--- src/rtl/rr_arb_4x_nbit.sv ---
// rr_arb_4x_nbit: 4-channel round-robin arbiter with registered granted word and sel.
// Define RR_ARB_BURST_EN to let a winner keep the grant for up to 4 consecutive loads.
module rr_arb_4x_nbit #(
   parameter int BUS_WIDTH = 8
) (
   input  logic                 clk,
   input  logic                 rst,
   input  logic [BUS_WIDTH-1:0] a,
   input  logic [BUS_WIDTH-1:0] b,
   input  logic [BUS_WIDTH-1:0] c,
   input  logic [BUS_WIDTH-1:0] d,
   input  logic [3:0]           valid_i,
   output logic [3:0]           ready_o,
   output logic [BUS_WIDTH-1:0] y,
   output logic                 valid_o,
   input  logic                 ready_i,
   output logic [1:0]           sel
);
   localparam logic [0:0] IDLE = 1'b0;
   localparam logic [0:0] HOLD = 1'b1;
   logic [0:0] state;
   logic [1:0] ptr, off, win;
   logic [3:0] rot;
   logic load, any;
   logic [BUS_WIDTH-1:0] wd;
   // rot[k] is the request k positions after ptr, so the first set bit is the rotating winner
   always_comb begin
      rot = '0;
      for (int k = 0; k < 4; k++) rot[k] = valid_i[ptr + 2'(k)];
   end
   assign off = rot[0] ? 2'd0 : rot[1] ? 2'd1 : rot[2] ? 2'd2 : 2'd3;
   assign any = |valid_i;
   assign valid_o = state == HOLD;
   assign load = state == IDLE || (valid_o && ready_i);
`ifdef RR_ARB_BURST_EN
   logic [1:0] cnt;
   logic keep;
   assign keep = state == HOLD && valid_i[sel] && cnt != 2'd3;
   assign win = keep ? sel : ptr + off;
`else
   assign win = ptr + off;
`endif
   assign wd = win == 2'd0 ? a : win == 2'd1 ? b : win == 2'd2 ? c : d;
   assign ready_o = (!rst && load && any) ? 4'b0001 << win : 4'b0000;
   always_ff @(posedge clk) begin
      if (rst) begin
         y <= '0;
         sel <= '0;
         ptr <= '0;
         state <= IDLE;
`ifdef RR_ARB_BURST_EN
         cnt <= '0;
`endif
      end else if (load) begin
         if (any) begin
            y <= wd;
            sel <= win;
            ptr <= win + 2'd1;
            state <= HOLD;
`ifdef RR_ARB_BURST_EN
            cnt <= keep ? cnt + 2'd1 : 2'd0;
`endif
         end else begin
            state <= IDLE;
`ifdef RR_ARB_BURST_EN
            cnt <= '0;
`endif
         end
      end
   end
endmodule

--- config.mk ---
export PLATFORM = ihp-sg13g2
export DESIGN_NAME = rr_arb_4x_nbit
export DESIGN_NICKNAME = d
export VERILOG_FILES = /design/src/rtl/rr_arb_4x_nbit.sv
export SDC_FILE = /design/constraint.sdc
export NUM_CORES = 1
export LEC_CHECK = 0
export ABC_AREA = 1
export BUFFER_PORTS_ARGS = -buffer_cell sg13g2_buf_2
export CORE_AREA = 18 18 81 84
export DETAILED_ROUTE_END_ITERATION = 10
export DIE_AREA = 0 0 99 102
export PLACE_DENSITY = 0.79
export REMOVE_ABC_BUFFERS = 1
export SLEW_MARGIN = 25
export SYNTH_ARGS = -nofsm -noshare
export SYNTH_HDL_FRONTEND = slang
export SYNTH_SLANG_ARGS = --single-unit
--- constraint.sdc ---
create_clock -name clk -period 3.6 [get_ports clk]
set_input_delay 0.36 -clock clk [delete_from_list [all_inputs] [get_ports clk]]
set_output_delay 0.36 -clock clk [all_outputs]
set_load 0.02 [all_outputs]
==> results of run 1 <==
[report_power, final]
part / internal (W) / total [W] / switching [W]
clock network: 0.0000176 / 0.0000482 / 0.0000305
registers: 0.000267 / 0.000292 / 0.0000251
logic: 0.000185 / 0.000511 / 0.000326
[registers in the layout, indices dropped and copies added, names as in the netlist]
register  flops
ptr           2
sel           2
valid_o       1
y             8
[logic make-up (layout without fill, tap and decap cells)]
kind of cell / count (synthesis) / after routing / share of synthesized area, %
other cells: 1 / 13 / 0.398
flops: 13 / 13 / 34.9
simple gates: 80 / 80 / 36.6
compound gates: 38 / 38 / 19.2
buf+inv: 22 / 83 / 8.95
[cell type report]
cell class                 instances  area (um2)
fill                             250        1580
multi-input combinational        118        1020
sequential                        13         637
timing repair buffer              61         539
inverter                          18         111
tie                               13        94.3
clock buffer                       3        27.2
clock inverter                     1        5.44
[cells in the final DEF, fill, tap and decap left out, types with 5 or more instances in the layout]
master / count
buf_2: 56
o21ai_1: 8
nand2_1: 43
nand2b_1: 5
nand2_2: 8
buf_1: 8
a21oi_1: 29
nand3_1: 13
dfrbpq_1: 13
inv_1: 16
tiehi: 13
[critical path: stages]
cell and delay [ns]:
buf_2 0.07, or4_1 0.09, nand2_1 0.18, inv_1 0.21
nand2_1 0.17, nor3_1 0.16, buf_2 0.14
[worst max-delay path by stage]
stage | startpoint | to
6_report | valid_i[0] | ready_o[3]
5_1_grt | ptr[0] | y[3]
4_1_cts | valid_i[0] | ready_o[3]
3_5_place_dp | valid_i[3] | y[0]
3_3_place_gp | valid_i[3] | y[3]
2_1_floorplan | ready_i | ready_o[0]
[per-layer routing]
layer   part of all wire, %  track usage [%]  up-vias
Metal5                    0                0        -
Metal4                  2.9            0.282        0
Metal3                   43             10.0       26
Metal2                   54             16.7      507
Metal1                    -                -      641
[through the flow]
step	cells	power (W)	cell area, um2
2_1_floorplan	162	0.000643	1860
3_3_place_gp	223	0.000791	2400
3_5_place_dp	223	0.000803	2400
4_1_cts	227	0.000853	2430
5_1_grt	227	0.000923	2430
6_report	227	0.000851	2430
==> impl_results.md, run 1 <==
* Critical R2R Launch: ptr[0]
* Initial antenna violation count at 0
* CP Launch Type: input port
* Synth area leader: dfrbpq_1
* Min Clock Period, post-route at 1.73 ns
* Largest net degree at the start of global routing at 9
* Htree depth at 1
* Die ar. at 0.0101 mm2
* Synth Flop Type: dfrbpq_1
* Pwr Density at 350 mW/mm2
* Vias in the first global route at 1206
* GPL Wtd Cong at 0.610
* Final Util at 60.6%
* Synth area leaders: dfrbpq_1 (35%), nand2_1 (17%), a21oi_1 (14%), nand3_1 (6.5%), nand2_2 (4.8%)
* Crit path max fanout at 8
* N_taps at 0
* Yosys top cell area share at 34.9%
* Metal4 WL post-DR at 137 um
* Hold path startpoint: y[6]
* Vias per cell at 5.17
* Wl on Metal2 at 2550 um
* Synthesis-to-layout area growth at 33.2%
* Die H at 102 um
* Number of buffers added on ports at 53
* Crit end category: output pin
* Grt ovf at 0
* Vias at 1174
* Max-fanout violation count at 0
* Worst skew pair latency at 0.18 ns
* Register area share after synthesis at 34.9%
* Setup Total Neg Slack at 0 ns
* Setup ws final at 1.87 ns
* Leakage at 107 nW
* Req. time, crit path at 3.24 ns
* Worst Hold Path EP: y[6]
* Worst-Margin Slew at 0.209 ns
* Worst Hold Path Cells at 2
* Reg2reg path depth at 15
* Worst Setup Slack post-DPL at 1.78 ns
* First-pass GRT wire length at 7290 um
* Tcrit/Tclk final at 48.2%
* I/O pin total at 54
* HPWL after DPL at 3940 um
* Metal3 wire length at 2000 um
* Total Wirelength at 4690 um
* Post-CTS sizing at 0
* Status: completed
* Die Wd at 99 um
* Core Footprint at 0.00401 mm2
* Final Hold Fails at 0
* Worst hold slack at 0.311 ns
* Post-synthesis cell count at 154
* Yosys warns at 1
* Relative slew slack at 91.7%
* Initial DRC count at 75
* Final Slew Violations at 0
* Initial Util at 45.5%
* Drt drc at 0
* Row count at 17
* Layout cell share with drive strength beyond 1 at 30.8%
* FF-to-FF setup slack at 1.89 ns
* WS Path Type: input port to output pin
* RSZ-0062 raised after global routing: false
* Worst Skew at 0.00941 ns
* Library cells used by synthesis at 20
* Total Routing Usage GR at 6.57%
* Number of synthesized register bits at 13
* Setup bufs post-CTS at 0
* Post-CTS Hold Buffers at 0
* Synth Cell Area at 0.00183 mm2
* Ant. Diodes at 0
* Clock slew seen by the registers of the worst setup and hold paths at 0.07 ns
* Maximum VDD drop at 0.00560 V
* Worst Hold Class: flip-flop to flip-flop
* Root Buffer: buf_2
* Post-route ant nets at 0
* Detailed Routing Iterations Pass 1 at 4
* Fmax at 577 MHz
* Synth cell count leaders: nand2_1 (43), a21oi_1 (29), inv_1 (15)
* RR Endpoint: y[3]
* Most frequent cell after synthesis: nand2_1
* Total CTS buffers at 3
* Maximum root-to-sink buffer count at 2
* Nets@finish at 267
* Clock tree sinks at 13
* Wirelength per Cell at 20.7 um
* Max Cap Viol at 0
* Post-Syn Area per Cell at 11.9 um2
* CTS tree: done
* Final setup violation count at 0
* Worst Path Arrival at 1.37 ns
(Power assumes the default switching activity.)
==> run 2: changes to the inputs <==
- ABC_AREA: 1 -> 0
- PLACE_DENSITY: 0.79 -> 0.8
- clock period: 3.6 -> 1.6 ns (I/O delays scaled with it)
==> run 2 against run 1 <==
  * Combinational power down 48%
  * Non-clock buffer count up 3
  * Register-to-register slack worse by 1.7 ns
  * Critical endpoint is now y[1]
  * Sequential share of layout area up 0.32 points
  * First-iteration DRC count up 24%
  * Largest cell class unchanged
  * Sequential power up 71%
  * Largest power group is now registers
==> impl_results.md, run 2 <==
* RR Endpoint: y[1]
* Post-Syn Area per Cell at 13.7 um2
* Worst hold slack at 0.135 ns
* FF-to-FF setup slack at 0.18 ns
* Largest register by flop count: y
* Setup bufs post-CTS at 0
* Status: completed
* Final Slew Violations at 0
* Number of buffers added on ports at 53
* Crit path max fanout at 8
* Pwr Density at 365 mW/mm2
* Synth Flop Type: dfrbpq_1
* Top Registers: y x8, ptr x2, sel x2
* Post-CTS Hold Buffers at 0
* Final instance area at 0.00240 mm2
* Library cells used by synthesis at 26
* Clock tree sinks at 13
* Synth cell count leaders: inv_1 (20), nor3_1 (17), a21oi_1 (14)
* Synth Cell Area at 0.00187 mm2
* Core Footprint at 0.00401 mm2
* Post-CTS sizing at 0
* Crit end category: flip-flop
* Die ar. at 0.0101 mm2
* Leakage at 109 nW
* Worst Skew at 0.0104 ns
* Post-synthesis cell count at 137
* Wirelength per Cell at 22.8 um
* Worst Hold Path EP: sel[1]
* HPWL after DPL at 3970 um
* Register area share after synthesis at 34.0%
* Vias in the first global route at 1136
* Total Wirelength at 4710 um
* Vias at 1154
* I/O pin total at 54
* Most frequent cell after synthesis: inv_1
* Reg2reg path depth at 8
* Drt drc at 0
* Max-fanout violation count at 0
* Worst Hold Path Cells at 2
* Fmax at 702 MHz
* Most frequent cells in the layout: buf_2 (58), inv_1 (21), nor3_1 (17), a21oi_1 (14)
* Final setup violation count at 0
* Worst skew pair latency at 0.18 ns
* Nets@finish at 247
* First-pass GRT wire length at 7420 um
* Grt ovf at 0
* Metal3 wire length at 2060 um
* Maximum root-to-sink buffer count at 2
* Layout cell share with drive strength beyond 1 at 30.4%
* Row count at 17
* Setup Total Neg Slack at 0 ns
* Relative slew slack at 88.4%
* Initial Util at 46.7%
* Largest net degree at the start of global routing at 9
* CP Launch Type: flip-flop
* GPL Wtd Cong at 0.578
* N_taps at 0
* Number of synthesized register bits at 13
* Synthesis-to-layout area growth at 28.4%
* Metal4 WL post-DR at 202 um
* Synth area leader: dfrbpq_1
* WS Path Type: flip-flop to flip-flop
* Critical R2R Launch: ptr[0]
* CTS tree: done
* Worst Path Arrival at 1.47 ns
* Post-route ant nets at 0
* Largest register FFs at 8
* Synth area leaders: dfrbpq_1 (34%), nor3_1 (8.2%), a21oi_1 (6.8%), mux2_1 (6.8%), a221oi_1 (6.2%)
* Wl on Metal2 at 2450 um
* Min Clock Period, post-route at 1.42 ns
* Final Util at 59.9%
* Final Hold Fails at 0
* RSZ-0062 raised after global routing: false
* Initial DRC count at 93
* Htree depth at 1
* Yosys top cell area share at 34.0%
* Placed inst area at 0.00237 mm2
* Req. time, crit path at 1.65 ns
* Max Cap Viol at 0
* Worst-Margin Slew at 0.291 ns
* Root Buffer: buf_2
* Maximum VDD drop at 0.00193 V
* Die H at 102 um
* Die Wd at 99 um
* Detailed Routing Iterations Pass 1 at 4
* Total Routing Usage GR at 6.63%
* Initial antenna violation count at 0
* Yosys warns at 1
* Hold path startpoint: rst
* Most common cell after layout, fill and taps aside: buf_2
* Ant. Diodes at 0
* Worst Hold Class: input port to flip-flop
* Tcrit/Tclk final at 89.0%
* Total CTS buffers at 3
* Vias per cell at 5.57
* Clock slew seen by the registers of the worst setup and hold paths at 0.08 ns
==> run 2: cell count changes after synthesis, sizes merged, moves of 2 or more <==
cell,change
nand2,-48
nor3,+16
a21oi,-14
nand3,-10
a221oi,+7
mux2,+7
nor2,+7
buf,+6
and2,+4
nor2b,+4
o21ai,-4
a22oi,+3
inv,+2
or3,+2
==> run 2: worst max-delay path by stage <==
stage                     slack, ns        from  depth (start not counted)    to
after floorplan                0.38      ptr[1]                          6  y[0]
after global placement         0.30  valid_i[0]                          8  y[6]
after detailed placement       0.22      ptr[0]                          8  y[3]
after CTS                      0.18      ptr[0]                          8  y[1]
after global routing           0.05      ptr[0]                          8  y[3]
final                          0.18      ptr[0]                          8  y[1]
==> run 2: area by class of cell <==
| class | count | area [um2] |
|---|---|---|
| fill | 246 | 1610 |
| multi-input combinational | 93 | 965 |
| sequential | 13 | 637 |
| timing repair buffer | 64 | 564 |
| inverter | 20 | 109 |
| tie | 13 | 94.3 |
| clock buffer | 3 | 27.2 |
| clock inverter | 1 | 5.44 |
==> run 2: power by group <==
part / internal [W] / switching (W) / total (W)
sequential: 0.000483 / 0.0000160 / 0.000499
combinational: 0.000122 / 0.000146 / 0.000267
clock: 0.0000398 / 0.0000705 / 0.000110
==> run 2: cell families after synthesis <==
logic type,synth area share [%]
flops,34.0
compound gates,18.1
mux,6.79
simple gates,26.7
buf+inv,14.0
other cells,0.388
==> run 2: routing by layer <==
metal,up-vias,part of all wire (%),global-route usage (%)
Metal5,-,0,0
Metal2,504,52,17.1
Metal1,602,-,-
Metal3,48,44,10.1
Metal4,0,4.3,0
==> run 2: through the flow <==
stage / setup slack (ns) / total power (W) / std cells
global placement: 0.303 / 0.000764 / 203
floorplan: 0.376 / 0.000662 / 139
detailed placement: 0.217 / 0.000776 / 203
finish: 0.176 / 0.000877 / 207
global route: 0.0457 / 0.000923 / 207
CTS: 0.184 / 0.000881 / 207
==> run 2: critical path, cell delays in order, from the launching register on <==
cell      delay, ns
dfrbpq_1       0.25
buf_1          0.13
nand2b_1       0.13
a22oi_1        0.10
o21ai_1        0.18
buf_1          0.19
a221oi_1       0.16
a21oi_1        0.07
nor3_1         0.09
